This design was run with modified .lib files in place of the original ASAP7 PDK's. Gate delays, capacitances and power were changed (see the excerpt below), so these are not the results of the original ASAP7. The PDK's .lef, .gds and wire RC files are unchanged.

`config.mk`:
```
export PLATFORM = asap7
export DESIGN_NAME = instr_sequencer
export DESIGN_NICKNAME = d
export VERILOG_FILES = /design/src/rtl/tetris_seq_pkg.sv /design/src/rtl/instr_decode.sv /design/src/rtl/instr_sequencer.sv
export SDC_FILE = /design/constraint.sdc
export NUM_CORES = 1
export LEC_CHECK = 0
export ABC_AREA = 1
export BC_NLDM_LIB_FILES = /design/modified/asap7sc7p5t_AO_RVT_FF_nldm_211120.lib /design/modified/asap7sc7p5t_INVBUF_RVT_FF_nldm_220122.lib /design/modified/asap7sc7p5t_OA_RVT_FF_nldm_211120.lib /design/modified/asap7sc7p5t_SIMPLE_RVT_FF_nldm_211120.lib /design/modified/asap7sc7p5t_SEQ_RVT_FF_nldm_220123.lib
export BUFFER_PORTS_ARGS = -buffer_cell BUFx4_ASAP7_75t_R
export CAP_MARGIN = 5
export CORE_MARGIN = 3
export CORE_UTILIZATION = 30
export CORNER = BC
export CTS_CLUSTER_SIZE = 16
export DETAILED_ROUTE_END_ITERATION = 8
export PLACE_DENSITY = 0.52
export SYNTH_ARGS = -nofsm -noshare
export SYNTH_HDL_FRONTEND = slang
export SYNTH_HIERARCHICAL = 1
export SYNTH_MINIMUM_KEEP_SIZE = 0
export SYNTH_SLANG_ARGS = --single-unit
```
`constraint.sdc`:
```
# times in ps, capacitances in fF
create_clock -name clk -period 310 [get_ports clk]
set_input_delay 46.5 -clock clk [delete_from_list [all_inputs] [get_ports clk]]
set_output_delay 46.5 -clock clk [all_outputs]
set_load 1 [all_outputs]
```
`src/rtl/tetris_seq_pkg.sv`:
```
`default_nettype none
// ============================================================================
//  Module      : tetris_seq_pkg
//  Description : Shared definitions for the instruction sequencer. Holds the
//                opcode values, the sequencer state encoding and the position
//                of the opcode field inside an instruction word. The opcode
//                field is always the top OPCODE_W bits of the 2*WIDTH-bit word.
//  Revision    : 1.0 - initial release
// ============================================================================
package tetris_seq_pkg;

    localparam int OPCODE_W = 4;

    typedef logic [OPCODE_W-1:0] opcode_t;

    localparam opcode_t OP_NOP   = 4'd0;
    localparam opcode_t OP_ISSUE = 4'd1;
    localparam opcode_t OP_WAIT  = 4'd2;
    localparam opcode_t OP_JUMP  = 4'd3;
    localparam opcode_t OP_HALT  = 4'd4;
    // Every opcode above OP_HALT is illegal.

    typedef enum logic [2:0] {
        ST_IDLE   = 3'd0,
        ST_FETCH  = 3'd1,
        ST_EXEC   = 3'd2,
        ST_WAIT   = 3'd3,
        ST_HALTED = 3'd4,
        ST_ERROR  = 3'd5
    } state_t;

    // Bit index of the opcode field LSB for a given operand width.
    function automatic int opcode_lsb(input int width);
        return 2 * width - OPCODE_W;
    endfunction

endpackage : tetris_seq_pkg
`default_nettype wire

```
`src/rtl/instr_decode.sv`:
```
`default_nettype none
// ============================================================================
//  Module      : instr_decode
//  Description : Combinational instruction decoder. Splits a 2*WIDTH-bit
//                instruction word into one-hot opcode flags and the operand.
//                Bits between the operand and the opcode field carry no
//                meaning and are ignored.
//  Ports       : i_word        instruction word
//                o_is_nop      NOP opcode
//                o_is_issue    ISSUE opcode
//                o_is_wait     WAIT opcode
//                o_is_jump     JUMP opcode
//                o_is_halt     HALT opcode
//                o_is_illegal  any opcode above HALT
//                o_operand     low WIDTH bits of the word
//  Revision    : 1.0 - initial release
// ============================================================================
module instr_decode
    import tetris_seq_pkg::*;
#(
    parameter int WIDTH = 8
) (
    input  logic [2*WIDTH-1:0] i_word,
    output logic               o_is_nop,
    output logic               o_is_issue,
    output logic               o_is_wait,
    output logic               o_is_jump,
    output logic               o_is_halt,
    output logic               o_is_illegal,
    output logic [WIDTH-1:0]   o_operand
);

    localparam int c_opc_lsb = opcode_lsb(WIDTH);

    logic [OPCODE_W-1:0] w_opcode;

    assign w_opcode     = i_word[c_opc_lsb +: OPCODE_W];
    assign o_operand    = i_word[WIDTH-1:0];

    assign o_is_nop     = (w_opcode == OP_NOP);
    assign o_is_issue   = (w_opcode == OP_ISSUE);
    assign o_is_wait    = (w_opcode == OP_WAIT);
    assign o_is_jump    = (w_opcode == OP_JUMP);
    assign o_is_halt    = (w_opcode == OP_HALT);
    assign o_is_illegal = (w_opcode > OP_HALT);

    // The gap bits only exist when the word is wider than operand + opcode.
    generate
        if (c_opc_lsb > WIDTH) begin : g_gap_bits
            logic w_unused_gap;
            assign w_unused_gap = ^i_word[c_opc_lsb-1:WIDTH];
        end
    endgenerate

endmodule : instr_decode
`default_nettype wire

```
`src/rtl/instr_sequencer.sv`:
```
`default_nettype none
// ============================================================================
//  Module      : instr_sequencer
//  Description : Program sequencer for the instruction ROM. Owns the program
//                counter (driven straight onto rom_addr), fetches and decodes
//                each instruction word and issues commands to the game
//                datapath over a valid/ready handshake.
//  Ports       : clk        rising-edge clock
//                rst        asynchronous, active-low reset
//                start      pulse: (re)start the program at pc=0
//                stop       pulse: abort the program, return to IDLE
//                rom_addr   ROM address, always equal to pc
//                rom_data   ROM word, combinational read of rom_addr
//                cmd_valid  command available to datapath
//                cmd_data   command operand
//                cmd_ready  datapath accepts command
//                busy       program running (FETCH/EXEC/WAIT)
//                halted     HALT executed
//                err        illegal opcode or out-of-range jump (sticky)
//  Revision    : 1.0 - initial release
// ============================================================================
module instr_sequencer
    import tetris_seq_pkg::*;
#(
    parameter int WIDTH               = 8,
    parameter int INSTRUCTION_NUMBERS = 4
) (
    input  logic               clk,
    input  logic               rst,
    input  logic               start,
    input  logic               stop,
    output logic [WIDTH-1:0]   rom_addr,
    input  logic [2*WIDTH-1:0] rom_data,
    output logic               cmd_valid,
    output logic [WIDTH-1:0]   cmd_data,
    input  logic               cmd_ready,
    output logic               busy,
    output logic               halted,
    output logic               err
);

    localparam int             c_opc_lsb = opcode_lsb(WIDTH);
    localparam logic [WIDTH-1:0] c_last_pc = WIDTH'(INSTRUCTION_NUMBERS - 1);
    localparam logic [WIDTH:0]   c_depth   = (WIDTH+1)'(INSTRUCTION_NUMBERS);

    state_t               r_state;
    logic [WIDTH-1:0]     r_pc;
    logic [2*WIDTH-1:0]   r_instr;
    logic [WIDTH-1:0]     r_wait_cnt;
    logic                 r_cmd_valid;
    logic [WIDTH-1:0]     r_cmd_data;
    logic                 r_halted;
    logic                 r_err;
    // A stop seen while a command is outstanding, honoured after the accept.
    logic                 r_stop_pending;

    logic                 w_is_nop;
    logic                 w_is_issue;
    logic                 w_is_wait;
    logic                 w_is_jump;
    logic                 w_is_halt;
    logic                 w_is_illegal;
    logic [WIDTH-1:0]     w_operand;
    logic [WIDTH-1:0]     w_pc_inc;
    logic                 w_jump_ok;
    logic [OPCODE_W-1:0]  w_fetch_opcode;

    instr_decode #(
        .WIDTH (WIDTH)
    ) u_decode (
        .i_word       (r_instr),
        .o_is_nop     (w_is_nop),
        .o_is_issue   (w_is_issue),
        .o_is_wait    (w_is_wait),
        .o_is_jump    (w_is_jump),
        .o_is_halt    (w_is_halt),
        .o_is_illegal (w_is_illegal),
        .o_operand    (w_operand)
    );

    assign w_pc_inc       = (r_pc == c_last_pc) ? '0 : r_pc + WIDTH'(1);
    assign w_jump_ok      = ({1'b0, w_operand} < c_depth);
    // ISSUE is recognised on the raw ROM word during FETCH so that cmd_valid
    // is already registered high for the first EXEC cycle.
    assign w_fetch_opcode = rom_data[c_opc_lsb +: OPCODE_W];

    always_ff @(posedge clk or negedge rst) begin
        if (!rst) begin
            r_state        <= ST_IDLE;
            r_pc           <= '0;
            r_instr        <= '0;
            r_wait_cnt     <= '0;
            r_cmd_valid    <= 1'b0;
            r_cmd_data     <= '0;
            r_halted       <= 1'b0;
            r_err          <= 1'b0;
            r_stop_pending <= 1'b0;
        end else begin
            case (r_state)
                ST_IDLE: begin
                    if (start && !stop) begin
                        r_state <= ST_FETCH;
                        r_pc    <= '0;
                    end
                end

                ST_FETCH: begin
                    if (stop) begin
                        r_state <= ST_IDLE;
                    end else begin
                        r_instr <= rom_data;
                        r_state <= ST_EXEC;
                        if (w_fetch_opcode == OP_ISSUE) begin
                            r_cmd_valid <= 1'b1;
                            r_cmd_data  <= rom_data[WIDTH-1:0];
                        end
                    end
                end

                ST_EXEC: begin
                    if (w_is_issue) begin
                        // The command is never withdrawn; stop only takes
                        // effect together with the accepting handshake.
                        if (r_cmd_valid && cmd_ready) begin
                            r_cmd_valid    <= 1'b0;
                            r_pc           <= w_pc_inc;
                            r_stop_pending <= 1'b0;
                            r_state        <= (stop || r_stop_pending) ? ST_IDLE : ST_FETCH;
                        end else if (stop) begin
                            r_stop_pending <= 1'b1;
                        end
                    end else if (stop) begin
                        r_state <= ST_IDLE;
                    end else if (w_is_nop) begin
                        r_pc    <= w_pc_inc;
                        r_state <= ST_FETCH;
                    end else if (w_is_wait) begin
                        if (w_operand == '0) begin
                            r_pc    <= w_pc_inc;
                            r_state <= ST_FETCH;
                        end else begin
                            r_wait_cnt <= w_operand;
                            r_state    <= ST_WAIT;
                        end
                    end else if (w_is_jump) begin
                        if (w_jump_ok) begin
                            r_pc    <= w_operand;
                            r_state <= ST_FETCH;
                        end else begin
                            r_err   <= 1'b1;
                            r_state <= ST_ERROR;
                        end
                    end else if (w_is_halt) begin
                        r_halted <= 1'b1;
                        r_state  <= ST_HALTED;
                    end else if (w_is_illegal) begin
                        r_err   <= 1'b1;
                        r_state <= ST_ERROR;
                    end
                end

                ST_WAIT: begin
                    // Counter holds n on the first WAIT cycle and leaves at 1,
                    // so a WAIT n spends exactly n cycles here.
                    if (stop) begin
                        r_wait_cnt <= '0;
                        r_state    <= ST_IDLE;
                    end else if (r_wait_cnt == WIDTH'(1)) begin
                        r_wait_cnt <= '0;
                        r_pc       <= w_pc_inc;
                        r_state    <= ST_FETCH;
                    end else begin
                        r_wait_cnt <= r_wait_cnt - WIDTH'(1);
                    end
                end

                ST_HALTED, ST_ERROR: begin
                    if (stop) begin
                        r_state <= ST_IDLE;
                    end else if (start) begin
                        r_state  <= ST_FETCH;
                        r_pc     <= '0;
                        r_halted <= 1'b0;
                        r_err    <= 1'b0;
                    end
                end

                default: begin
                    r_state <= ST_IDLE;
                end
            endcase
        end
    end

    assign rom_addr  = r_pc;
    assign cmd_valid = r_cmd_valid;
    assign cmd_data  = r_cmd_data;
    assign halted    = r_halted;
    assign err       = r_err;
    assign busy      = (r_state == ST_FETCH) || (r_state == ST_EXEC) || (r_state == ST_WAIT);

endmodule : instr_sequencer
`default_nettype wire

```
`asap7_excerpts/config.mk`:
```
# From asap7/config.mk (excerpt)
# The design's config.mk overrides what is set with ?=.
export DONT_USE_CELLS          = *x1p*_ASAP7* *xp*_ASAP7*
export DONT_USE_CELLS          += SDF* ICG*
export IO_PLACER_H             ?= M4
export IO_PLACER_V             ?= M5
export PLACE_DENSITY ?= 0.60
export MIN_ROUTING_LAYER       ?= M2
export MIN_CLK_ROUTING_LAYER   ?= M4
export MAX_ROUTING_LAYER       ?= M7
```
`asap7_excerpts/tech.lef`:
```
# From asap7/lef/asap7_tech_1x_201209.lef (excerpt)
LAYER M1
  TYPE ROUTING ;
  DIRECTION VERTICAL ;
  PITCH 0.036 ;
  WIDTH 0.018 ;
END M1
LAYER M2
  TYPE ROUTING ;
  DIRECTION HORIZONTAL ;
  WIDTH 0.018 ;
  PITCH 0.045 0.036 ;
END M2
LAYER M3
  TYPE ROUTING ;
  DIRECTION VERTICAL ;
  PITCH 0.036 ;
  WIDTH 0.018 ;
END M3
LAYER M4
  TYPE ROUTING ;
  DIRECTION HORIZONTAL ;
  PITCH 0.048 ;
  WIDTH 0.024 ;
END M4
LAYER M5
  TYPE ROUTING ;
  DIRECTION VERTICAL ;
  PITCH 0.048 ;
  WIDTH 0.024 ;
END M5
LAYER M6
  TYPE ROUTING ;
  DIRECTION HORIZONTAL ;
  PITCH 0.064 ;
  WIDTH 0.032 ;
END M6
LAYER M7
  TYPE ROUTING ;
  DIRECTION VERTICAL ;
  PITCH 0.064 ;
  WIDTH 0.032 ;
  TYPE ROUTING ;
  DIRECTION VERTICAL ;
END M7
# From asap7/lef/asap7sc7p5t_28_R_1x_220121a.lef (excerpt)
SITE asap7sc7p5t
  CLASS CORE ;
  SIZE 0.054 BY 0.270 ;
END asap7sc7p5t
```
`asap7_excerpts/setRC.tcl`:
```
# From asap7/setRC.tcl (excerpt)
# Resistance in kohm and capacitance in fF, per um of wire. Final timing uses extracted values instead.
set_layer_rc -layer M2 -resistance 4.62311E-02 -capacitance 1.84542E-01
set_layer_rc -layer M3 -resistance 3.63251E-02 -capacitance 1.53955E-01
set_layer_rc -layer M4 -resistance 2.03083E-02 -capacitance 1.89434E-01
set_layer_rc -layer M5 -resistance 1.93005E-02 -capacitance 1.71593E-01
set_layer_rc -layer M6 -resistance 1.18619E-02 -capacitance 1.76146E-01
set_layer_rc -layer M7 -resistance 1.25311E-02 -capacitance 1.47030E-01
set_wire_rc -signal -resistance 3.23151E-02 -capacitance 1.73323E-01
set_wire_rc -clock -resistance 5.13971E-02 -capacitance 1.44549E-01
```
`asap7_excerpts/modified/cells.lib`:
```
/* modified .lib (not the original values) */
/* An excerpt, not the whole library; the values are the modified ones that the flow read. Cells:
   for some kinds of gate, the type with the most total area after synthesis. Some cells of the
   worst setup path after synthesis are included. Some of that path's arcs have their delay table,
   with only the index points near the path's slews and loads. Further tables are examples, with
   their first few index points only. Units and nominal conditions, the same in each file, are given
   once. Everything else is left out. */
/* /design/modified/asap7sc7p5t_AO_RVT_FF_nldm_211120.lib (modified) */
library (asap7sc7p5t_AO_RVT_FF_nldm_211120) {
  delay_model : table_lookup;
  capacitive_load_unit (1,ff);
  leakage_power_unit : "1pW";
  time_unit : "1ps";
  voltage_unit : "1V";
  nom_voltage : 0.77;
  lu_table_template (delay_template_7x7_x1) {
    variable_1 : input_net_transition;
    variable_2 : total_output_net_capacitance;
  }
  power_lut_template (power_template_7x7_x1) {
    variable_1 : input_transition_time;
    variable_2 : total_output_net_capacitance;
  }
  cell (AO21x1_ASAP7_75t_R) {
    area : 0.08748;
    leakage_power () {
      value : 43.468;
    }
    pin (Y) {
      direction : output;
      function : "(A1 * A2) + (B)";
      max_capacitance : 46.08;
      internal_power () {
        related_pin : "B";
        when : "(!A1 * !A2)";
        rise_power (power_template_7x7_x1) {
          index_1 ("5, 10, 20");
          index_2 ("0.72, 1.44");
          values ( \
            "0.142002, 0.148682", \
            "0.135183, 0.140681", \
            "0.131191, 0.136174" \
          );
        }
      }
    }
    pin (A1) {
      direction : input;
      capacitance : 0.626208;
      rise_capacitance : 0.626208;
      fall_capacitance : 0.617713;
    }
    pin (A2) {
      direction : input;
      capacitance : 0.640515;
      rise_capacitance : 0.640515;
      fall_capacitance : 0.640341;
    }
    pin (B) {
      direction : input;
      capacitance : 0.640808;
      rise_capacitance : 0.633086;
      fall_capacitance : 0.640808;
    }
  }
  cell (AOI21x1_ASAP7_75t_R) {
    area : 0.11664;
    pin (Y) {
      direction : output;
      function : "(!A1 * !B) + (!A2 * !B)";
      max_capacitance : 23.04;
      timing () {
        related_pin : "A1";
        timing_sense : negative_unate;
        timing_type : combinational;
        cell_fall (delay_template_7x7_x1) {
          index_1 ("40, 80");
          index_2 ("2.88, 5.76");
          values ( \
            "21.4397, 29.7276", \
            "27.0955, 37.9566" \
          );
        }
      }
    }
    pin (A1) {
      direction : input;
      capacitance : 1.25219;
      rise_capacitance : 1.23551;
      fall_capacitance : 1.25219;
    }
    pin (A2) {
      direction : input;
      capacitance : 1.10067;
      rise_capacitance : 1.09973;
      fall_capacitance : 1.10067;
    }
    pin (B) {
      direction : input;
      capacitance : 1.25404;
      rise_capacitance : 1.25404;
      fall_capacitance : 1.25152;
    }
  }
}
/* /design/modified/asap7sc7p5t_INVBUF_RVT_FF_nldm_220122.lib (modified) */
library (asap7sc7p5t_INVBUF_RVT_FF_nldm_211120) {
  lu_table_template (delay_template_7x7_x1) {
    variable_1 : input_net_transition;
    variable_2 : total_output_net_capacitance;
  }
  cell (BUFx2_ASAP7_75t_R) {
    area : 0.0729;
    leakage_power () {
      value : 90.4577;
    }
    pin (Y) {
      direction : output;
      function : "A";
      max_capacitance : 92.16;
    }
    pin (A) {
      direction : input;
      capacitance : 0.496256;
      rise_capacitance : 0.496256;
      fall_capacitance : 0.495967;
    }
  }
  cell (BUFx3_ASAP7_75t_R) {
    area : 0.08748;
    pin (Y) {
      direction : output;
      function : "A";
      max_capacitance : 92.16;
      timing () {
        related_pin : "A";
        timing_sense : positive_unate;
        timing_type : combinational;
        cell_fall (delay_template_7x7_x1) {
          index_1 ("5, 10, 20, 40");
          index_2 ("1.44, 2.88, 5.76");
          values ( \
            "18.75, 21.23, 25.4132", \
            "21.2354, 23.7172, 27.89", \
            "25.9852, 28.4612, 32.6418", \
            "33.0436, 35.718, 40.084" \
          );
        }
      }
    }
    pin (A) {
      direction : input;
      capacitance : 0.596421;
      rise_capacitance : 0.596295;
      fall_capacitance : 0.596421;
    }
  }
  cell (INVx1_ASAP7_75t_R) {
    area : 0.04374;
    leakage_power () {
      value : 30.3331;
    }
    pin (Y) {
      direction : output;
      function : "!A";
      max_capacitance : 46.08;
    }
    pin (A) {
      direction : input;
      capacitance : 0.724739;
      rise_capacitance : 0.724699;
      fall_capacitance : 0.724739;
    }
  }
  cell (INVx2_ASAP7_75t_R) {
    area : 0.05832;
    pin (Y) {
      direction : output;
      function : "!A";
      max_capacitance : 92.16;
      timing () {
        related_pin : "A";
        timing_sense : negative_unate;
        timing_type : combinational;
        cell_fall (delay_template_7x7_x1) {
          index_1 ("20, 40");
          index_2 ("1.44, 2.88");
          values ( \
            "8.64424, 12.1101", \
            "10.8483, 15.5322" \
          );
        }
      }
    }
    pin (A) {
      direction : input;
      capacitance : 1.39968;
      rise_capacitance : 1.39866;
      fall_capacitance : 1.39968;
    }
  }
}
/* /design/modified/asap7sc7p5t_OA_RVT_FF_nldm_211120.lib (modified) */
library (asap7sc7p5t_OA_RVT_FF_nldm_211120) {
  lu_table_template (delay_template_7x7_x1) {
    variable_1 : input_net_transition;
    variable_2 : total_output_net_capacitance;
  }
  power_lut_template (power_template_7x7_x1) {
    variable_1 : input_transition_time;
    variable_2 : total_output_net_capacitance;
  }
  cell (OAI21x1_ASAP7_75t_R) {
    area : 0.11664;
    leakage_power () {
      value : 80.5856;
    }
    pin (Y) {
      direction : output;
      function : "(!A1 * !A2) + (!B)";
      max_capacitance : 46.08;
      timing () {
        related_pin : "A2";
        timing_sense : negative_unate;
        timing_type : combinational;
        cell_fall (delay_template_7x7_x1) {
          index_1 ("20, 40, 80");
          index_2 ("0.72, 1.44, 2.88, 5.76");
          values ( \
            "9.36943, 11.3727, 14.97, 21.6822", \
            "11.3886, 13.8632, 18.1201, 25.5661", \
            "13.7538, 16.9322, 22.3518, 31.4349" \
          );
        }
      }
      internal_power () {
        related_pin : "B";
        when : "(!A1 * A2)";
        rise_power (power_template_7x7_x1) {
          index_1 ("5, 10");
          index_2 ("0.72, 1.44");
          values ( \
            "0.313832, 0.3199", \
            "0.306561, 0.310223" \
          );
        }
      }
    }
    pin (A1) {
      direction : input;
      capacitance : 1.33835;
      rise_capacitance : 1.33835;
      fall_capacitance : 1.32291;
    }
    pin (A2) {
      direction : input;
      capacitance : 1.16523;
      rise_capacitance : 1.16382;
      fall_capacitance : 1.16523;
    }
    pin (B) {
      direction : input;
      capacitance : 1.4892;
      rise_capacitance : 1.48853;
      fall_capacitance : 1.4892;
    }
  }
}
/* /design/modified/asap7sc7p5t_SIMPLE_RVT_FF_nldm_211120.lib (modified) */
library (asap7sc7p5t_SIMPLE_RVT_FF_nldm_250407) {
  lu_table_template (delay_template_7x7) {
    variable_1 : input_net_transition;
    variable_2 : total_output_net_capacitance;
  }
  cell (AND2x2_ASAP7_75t_R) {
    area : 0.08748;
    cell_leakage_power : 61.231;
    leakage_power () {
      value : 61.231;
    }
    pin (Y) {
      direction : output;
      function : "(A * B)";
      max_capacitance : 92.16;
      timing () {
        related_pin : "A";
        timing_sense : positive_unate;
        timing_type : combinational;
        cell_rise (delay_template_7x7) {
          index_1 ("5, 10");
          index_2 ("1.44, 2.88, 5.76");
          values ( \
            "23.6023, 27.6437, 34.6152", \
            "25.1777, 29.2152, 36.1775" \
          );
        }
      }
    }
    pin (A) {
      direction : input;
      capacitance : 0.62208;
      rise_capacitance : 0.62208;
      fall_capacitance : 0.60966;
    }
    pin (B) {
      direction : input;
      capacitance : 0.634712;
      rise_capacitance : 0.633753;
      fall_capacitance : 0.634712;
    }
  }
  cell (NAND2x1_ASAP7_75t_R) {
    area : 0.08748;
    cell_leakage_power : 61.3392;
    leakage_power () {
      value : 61.3392;
    }
    pin (Y) {
      direction : output;
      function : "(!A) + (!B)";
      max_capacitance : 46.08;
      timing () {
        related_pin : "B";
        timing_sense : negative_unate;
        timing_type : combinational;
        cell_rise (delay_template_7x7) {
          index_1 ("10, 20");
          index_2 ("0.72, 1.44");
          values ( \
            "10.3011, 13.0896", \
            "13.261, 16.9488" \
          );
        }
      }
    }
    pin (A) {
      direction : input;
      capacitance : 0.906343;
      rise_capacitance : 0.906343;
      fall_capacitance : 0.87806;
    }
    pin (B) {
      direction : input;
      capacitance : 0.907662;
      rise_capacitance : 0.90631;
      fall_capacitance : 0.907662;
    }
  }
  cell (NOR2x1_ASAP7_75t_R) {
    area : 0.08748;
    cell_leakage_power : 24.7714;
    leakage_power () {
      value : 24.7714;
    }
    pin (Y) {
      direction : output;
      function : "(!A * !B)";
      max_capacitance : 46.08;
    }
    pin (A) {
      direction : input;
      capacitance : 1.38359;
      rise_capacitance : 1.33699;
      fall_capacitance : 1.38359;
    }
    pin (B) {
      direction : input;
      capacitance : 1.40232;
      rise_capacitance : 1.40232;
      fall_capacitance : 1.39983;
    }
  }
  cell (NOR2x2_ASAP7_75t_R) {
    area : 0.1458;
    pin (Y) {
      direction : output;
      function : "(!A * !B)";
      max_capacitance : 92.16;
      timing () {
        related_pin : "B";
        timing_sense : negative_unate;
        timing_type : combinational;
        cell_rise (delay_template_7x7) {
          index_1 ("40, 80");
          index_2 ("5.76, 11.52");
          values ( \
            "32.3442, 46.3783", \
            "41.6443, 60.1189" \
          );
        }
      }
    }
    pin (A) {
      direction : input;
      capacitance : 2.67755;
      rise_capacitance : 2.58925;
      fall_capacitance : 2.67755;
    }
    pin (B) {
      direction : input;
      capacitance : 2.82776;
      rise_capacitance : 2.82776;
      fall_capacitance : 2.8224;
    }
  }
  cell (OR2x2_ASAP7_75t_R) {
    area : 0.08748;
    cell_leakage_power : 65.1474;
    leakage_power () {
      value : 65.1474;
    }
    pin (Y) {
      direction : output;
      function : "(A) + (B)";
      max_capacitance : 92.16;
      timing () {
        related_pin : "A";
        timing_sense : positive_unate;
        timing_type : combinational;
        cell_rise (delay_template_7x7) {
          index_1 ("5, 10, 20");
          index_2 ("1.44, 2.88, 5.76");
          values ( \
            "22.1397, 25.7904, 32.2262", \
            "24.5588, 28.2001, 34.6478", \
            "29.1181, 32.7593, 39.1899" \
          );
        }
      }
    }
    pin (A) {
      direction : input;
      capacitance : 0.57986;
      rise_capacitance : 0.567126;
      fall_capacitance : 0.57986;
    }
    pin (B) {
      direction : input;
      capacitance : 0.577762;
      rise_capacitance : 0.577762;
      fall_capacitance : 0.577186;
    }
  }
  cell (TIEHIx1_ASAP7_75t_R) {
    area : 0.04374;
    cell_leakage_power : 0.475665;
    leakage_power () {
      value : 0.475665;
    }
    pin (H) {
      direction : output;
      function : "1";
    }
  }
  cell (XOR2x2_ASAP7_75t_R) {
    area : 0.16038;
    cell_leakage_power : 156.143;
    leakage_power () {
      value : 156.143;
    }
    pin (Y) {
      direction : output;
      function : "(A * !B) + (!A * B)";
      max_capacitance : 92.16;
      timing () {
        related_pin : "A";
        timing_sense : non_unate;
        timing_type : combinational;
        cell_rise (delay_template_7x7) {
          index_1 ("5, 10, 20");
          index_2 ("1.44, 2.88, 5.76");
          values ( \
            "24.4097, 27.1416, 31.7921", \
            "25.9603, 28.6965, 33.346", \
            "28.6569, 31.3954, 36.0479" \
          );
        }
      }
    }
    pin (A) {
      direction : input;
      capacitance : 0.955993;
      rise_capacitance : 0.88197;
      fall_capacitance : 0.955993;
    }
    pin (B) {
      direction : input;
      capacitance : 1.03847;
      rise_capacitance : 1.03847;
      fall_capacitance : 1.03219;
    }
  }
}
/* /design/modified/asap7sc7p5t_SEQ_RVT_FF_nldm_220123.lib (modified) */
library (asap7sc7p5t_SEQ_RVT_FF_nldm_220123) {
  lu_table_template (delay_template_7x7) {
    variable_1 : input_net_transition;
    variable_2 : total_output_net_capacitance;
  }
  power_lut_template (passive_power_template_7x1) {
    variable_1 : input_transition_time;
  }
  cell (DFFASRHQNx1_ASAP7_75t_R) {
    area : 0.37908;
    leakage_power () {
      value : 146.817;
    }
    pin (QN) {
      direction : output;
      function : "IQN";
      max_capacitance : 46.08;
      timing () {
        related_pin : "CLK";
        timing_sense : non_unate;
        timing_type : rising_edge;
        cell_fall (delay_template_7x7) {
          index_1 ("5, 10");
          index_2 ("0.72, 1.44, 2.88, 5.76");
          values ( \
            "36.1572, 40.0363, 46.289, 55.826", \
            "37.6741, 41.5581, 47.8116, 57.3457" \
          );
        }
      }
    }
    pin (CLK) {
      direction : input;
      capacitance : 0.427679;
      rise_capacitance : 0.427679;
      fall_capacitance : 0.427514;
      internal_power () {
        when : "(!D * !RESETN * !SETN * !QN)";
        rise_power (passive_power_template_7x1) {
          index_1 ("5, 10, 20");
          values ( \
            "0.22746, 0.224169, 0.220981" \
          );
        }
      }
    }
    pin (D) {
      direction : input;
      capacitance : 0.529915;
      rise_capacitance : 0.529915;
      fall_capacitance : 0.527434;
    }
    pin (RESETN) {
      direction : input;
      capacitance : 0.682473;
      rise_capacitance : 0.682473;
      fall_capacitance : 0.680258;
    }
    pin (SETN) {
      direction : input;
      capacitance : 0.989791;
      rise_capacitance : 0.987793;
      fall_capacitance : 0.989791;
    }
    ff (IQN,IQNN) {
      clear : "!SETN";
      clocked_on : "CLK";
      next_state : "!D";
      preset : "!RESETN";
    }
  }
}
```
# results with the modified .lib
-- The excerpt's cells in the synthesized netlist
- instances and area (library cell ; count ; area (um2)):
    DFFASRHQNx1 ; 47 ; 17.817
    OAI21x1 ; 38 ; 4.432
    AO21x1 ; 44 ; 3.849
    INVx1 ; 79 ; 3.455
    NOR2x1 ; 36 ; 3.149
    NAND2x1 ; 32 ; 2.799
    AOI21x1 ; 17 ; 1.983
    XOR2x2 ; 9 ; 1.443
    BUFx2 ; 10 ; 0.729
    AND2x2 ; 7 ; 0.612
    NOR2x2 ; 4 ; 0.583
    INVx2 ; 9 ; 0.525
    OR2x2 ; 6 ; 0.525
    BUFx3 ; 3 ; 0.262
    TIEHIx1 ; 1 ; 0.044
    other types (17) ; 48 ; 7.057
    total ; 390 ; 49.266

-- Worst setup path after synthesis, arc by arc
OpenSTA, ideal clock, no wires.
- path kind: register -> register
- clock arrival at the launching flip-flop: 0.0 ps
- arcs (library cell ; pins ; transitions ; input transition (ps) ; load (fF) ; cell delay (ps)):
    DFFASRHQNx1 ; CLK -> QN ; rise -> fall ; 0.0 ; 2.11 ; 41.4
    INVx1 ; A -> Y ; fall -> rise ; 22.4 ; 4.61 ; 26.3
    INVx2 ; A -> Y ; rise -> fall ; 38.5 ; 2.77 ; 14.9
    NAND2x1 ; B -> Y ; fall -> rise ; 18.5 ; 1.34 ; 15.9
    NOR2x1 ; A -> Y ; rise -> fall ; 24.9 ; 0.60 ; 17.0
    BUFx3 ; A -> Y ; fall -> fall ; 17.7 ; 5.28 ; 30.9
    NOR2x1 ; B -> Y ; fall -> rise ; 18.8 ; 1.54 ; 18.2
    NAND2x1 ; B -> Y ; rise -> fall ; 23.5 ; 5.86 ; 27.9
    NOR2x2 ; B -> Y ; fall -> rise ; 41.2 ; 9.94 ; 42.9
    AOI21x1 ; A1 -> Y ; rise -> fall ; 59.3 ; 3.83 ; 27.3
    NAND2x2 ; A -> Y ; fall -> rise ; 35.6 ; 9.31 ; 37.9
    OAI21x1 ; A2 -> Y ; rise -> fall ; 52.4 ; 1.49 ; 15.0
    OAI21x1 ; B -> Y ; fall -> rise ; 20.1 ; 0.53 ; 7.9
- arrival: 323.6 ps
- data required time: 294.4 ps
- path slack: -29.2 ps

# results with the modified .lib
==> run_summary.xml <==
<?xml version="1.0" encoding="UTF-8"?>
<metrics>
  <group name="logic_synthesis">
    <metric name="ys_warn_count" unit="">33</metric>
    <metric name="synth.avg_cell_area" unit="µm²">0.125</metric>
    <metric name="syn-cell-area" unit="µm²">46.9</metric>
    <metric name="synth_cells" unit="">374</metric>
  </group>
  <group name="layout">
    <metric name="final_common_cell" unit="">INVx1_ASAP7_75t_R</metric>
    <metric name="utilization" unit="">0.374</metric>
    <metric name="layout_area_growth_over_synthesis" unit="%">20.9</metric>
    <metric name="diodes" unit="">0</metric>
    <metric name="layout_common_cells" unit="">72 x INVx1_ASAP7_75t_R, 43 x DFFASRHQNx1_ASAP7_75t_R, 43 x TIEHIx1_ASAP7_75t_R, 41 x BUFx4_ASAP7_75t_R, 40 x AO21x1_ASAP7_75t_R</metric>
    <metric name="layout-drive-gt1-share" unit="">0.267</metric>
    <metric name="finish.net_count" unit="">485</metric>
  </group>
  <group name="worst_setup_path">
    <metric name="arrival" unit="ps">351</metric>
    <metric name="critical_path.reg2reg.startpoint" unit="">r_instr[15]</metric>
    <metric name="cp-startpoint" unit="">r_instr[15]</metric>
    <metric name="reg2reg_slack" unit="ps">15</metric>
    <metric name="crit_path_start_kind" unit="">flop</metric>
    <metric name="critical_path.reg2reg.endpoint" unit="">r_state[1]</metric>
    <metric name="timing.setup.critical_path_class" unit="">reg2reg</metric>
    <metric name="critical_path_peak_fanout" unit="">3</metric>
    <metric name="setup.worst_path.end" unit="">r_state[1]</metric>
    <metric name="required" unit="ps">366</metric>
    <metric name="endpoint_kind" unit="">flop</metric>
    <metric name="r2r_cells" unit="">12</metric>
  </group>
  <group name="timing">
    <metric name="fmax" unit="MHz">3380</metric>
    <metric name="worst_pin_slew" unit="ps">116</metric>
    <metric name="final.min_clock_period" unit="ps">295</metric>
    <metric name="hold_violations" unit="">0</metric>
    <metric name="timing.slew.headroom" unit="">0.637</metric>
    <metric name="finalClockSkew" unit="ps">3.29</metric>
    <metric name="slew_viol_final" unit="">0</metric>
    <metric name="timing.final.crit_share" unit="">0.953</metric>
    <metric name="fin_tns_setup" unit="ps">0</metric>
    <metric name="rsz0062_at_grt" unit="">no</metric>
    <metric name="setup-violations-final" unit="">0</metric>
  </group>
  <group name="pwr">
    <metric name="irDropWorstVdd" unit="V">0.00578</metric>
    <metric name="power.static_leakage" unit="µW">0.0237</metric>
    <metric name="power_density" unit="nW/µm²">26400</metric>
    <metric name="design_power_total" unit="µW">1500</metric>
  </group>
  <group name="floorplanning">
    <metric name="die_area" unit="µm²">342</metric>
    <metric name="num_rows" unit="">45</metric>
    <metric name="die_w" unit="µm">18.5</metric>
    <metric name="die-height" unit="µm">18.5</metric>
    <metric name="initial_utilization" unit="">0.309</metric>
    <metric name="ios" unit="">41</metric>
    <metric name="std_cell_core_area" unit="µm²">152</metric>
  </group>
  <group name="min_path">
    <metric name="hold_path.class" unit="">in2async</metric>
  </group>
  <group name="route">
    <metric name="m4_wire_length" unit="µm">108</metric>
    <metric name="post_drt_wl_per_cell" unit="µm">1.79</metric>
    <metric name="routedLengthm2" unit="µm">428</metric>
    <metric name="dr.first_iter.drc_count" unit="">69</metric>
    <metric name="vias_after_detailed_routing" unit="">3303</metric>
    <metric name="route.detailed.vias_per_inst" unit="">5.95</metric>
    <metric name="drt-total-wl" unit="µm">993</metric>
    <metric name="ant_nets" unit="">0</metric>
    <metric name="drc" unit="">0</metric>
    <metric name="wl_m3" unit="µm">436</metric>
    <metric name="drt_first_pass_iters" unit="">4</metric>
  </group>
  <group name="placement">
    <metric name="dpl.hpwl" unit="µm">795</metric>
    <metric name="place_congestion" unit="">0.525</metric>
    <metric name="port_buffers" unit="">36</metric>
  </group>
  <group name="status">
    <metric name="outcome" unit="">finished clean</metric>
  </group>
  <group name="clock_tree">
    <metric name="cts_sinks" unit="">43</metric>
    <metric name="cts.reportedPaths.clkPinSlew" unit="ps">27</metric>
    <metric name="h_tree_depth_reported_by_cts" unit="">2</metric>
    <metric name="clock_tree.root_cell" unit="">BUFx4_ASAP7_75t_R</metric>
    <metric name="clock_tree_from_tritoncts" unit="">built</metric>
    <metric name="worst_skew_pair.late_latency" unit="ps">68</metric>
    <metric name="cts_hold_buf" unit="">0</metric>
    <metric name="numCtsBuffers" unit="">5</metric>
    <metric name="cts-root-to-sink-buffers" unit="">2</metric>
  </group>
  <group name="global_routing">
    <metric name="global_route_wire_length_before_repair" unit="µm">1570</metric>
    <metric name="grt_max_degree" unit="">44</metric>
    <metric name="vias_in_the_first_global_route" unit="">3043</metric>
    <metric name="overflow" unit="">0</metric>
    <metric name="grt_use_total" unit="">0.0358</metric>
  </group>
  <group name="run">
    <metric name="max-cap-violations" unit="">0</metric>
  </group>
</metrics>
worst max-delay path, cell delays in order, from the launching register on:
cell and delay, ps:
DFFASRHQNx1_ASAP7_75t_R 46, INVx1_ASAP7_75t_R 14, INVx2_ASAP7_75t_R 14, NAND2x2_ASAP7_75t_R 20, BUFx6f_ASAP7_75t_R 28, NOR2x1_ASAP7_75t_R 23
OR2x2_ASAP7_75t_R 36, NOR2x1_ASAP7_75t_R 16, NAND3x1_ASAP7_75t_R 11, AO21x1_ASAP7_75t_R 28, NAND2x1_ASAP7_75t_R 14, INVx1_ASAP7_75t_R 19
OAI21x1_ASAP7_75t_R 12
layer usage:
metal  up-vias  part of all wire  global-route usage
M6           0                 0                   0
M2        1864              0.43              0.0826
M3         115              0.44              0.0620
M1        1308                 -                   -
M4          16              0.11              0.0212
M5           0             0.019             0.00945
M7           -                 0                   0
where the power goes:
group	leakage [µW]	switching [µW]	internal (µW)
Clock	0.000660	69.1	74.3
Combinational	0.0192	554	478
Sequential	0.00377	96.6	223
Total	0.0237	720	775
repair_timing:
action,CTS,global route
endpoints found under the setup margin,5,11
pin swaps,0,4
resized for setup,3,4
setup buffers,0,6
sequential cells by signal, summed over array words and instances (netlist names):
| register | count |
|---|---|
| rom_addr | 8 |
| cmd_valid | 1 |
| err | 1 |
| r_wait_cnt | 8 |
| cmd_data | 8 |
| halted | 1 |
| r_stop_pending | 1 |
| r_instr | 12 |
| r_state | 3 |
stage by stage:
step	hold slack, ps	area (µm²)	setup WS, ps	cells
detailed placement	40.5	55.1	1.06	541
global placement	39.7	55.1	3.50	541
finish	2.44	56.7	14.5	555
floorplan	29.8	48.9	0.0221	416
CTS	2.86	56.0	2.32	549
global route	0.762	56.7	1.21	555
cell type report:
class | instances | area [µm²]
clock buffer | 6 | 0.685
clock inverter | 2 | 0.160
fill | 785 | 94.9
inverter | 87 | 4.11
multi-input combinational | 228 | 25.3
sequential | 43 | 16.3
tap | 90 | 2.62
tie | 43 | 1.88
timing repair buffer | 56 | 5.60
worst min path at each step:
stage / from / endpoint / slack, ps
6_report: rst / rom_addr[2] / 2
5_1_grt: rom_data[4] / r_instr[4] / 0.8
4_1_cts: rom_data[5] / cmd_data[5] / 3
3_5_place_dp: err / err / 40
3_3_place_gp: r_stop_pending / r_stop_pending / 40
2_1_floorplan: rst / cmd_data[0] / 30
Power figures use the tool's default switching activity.
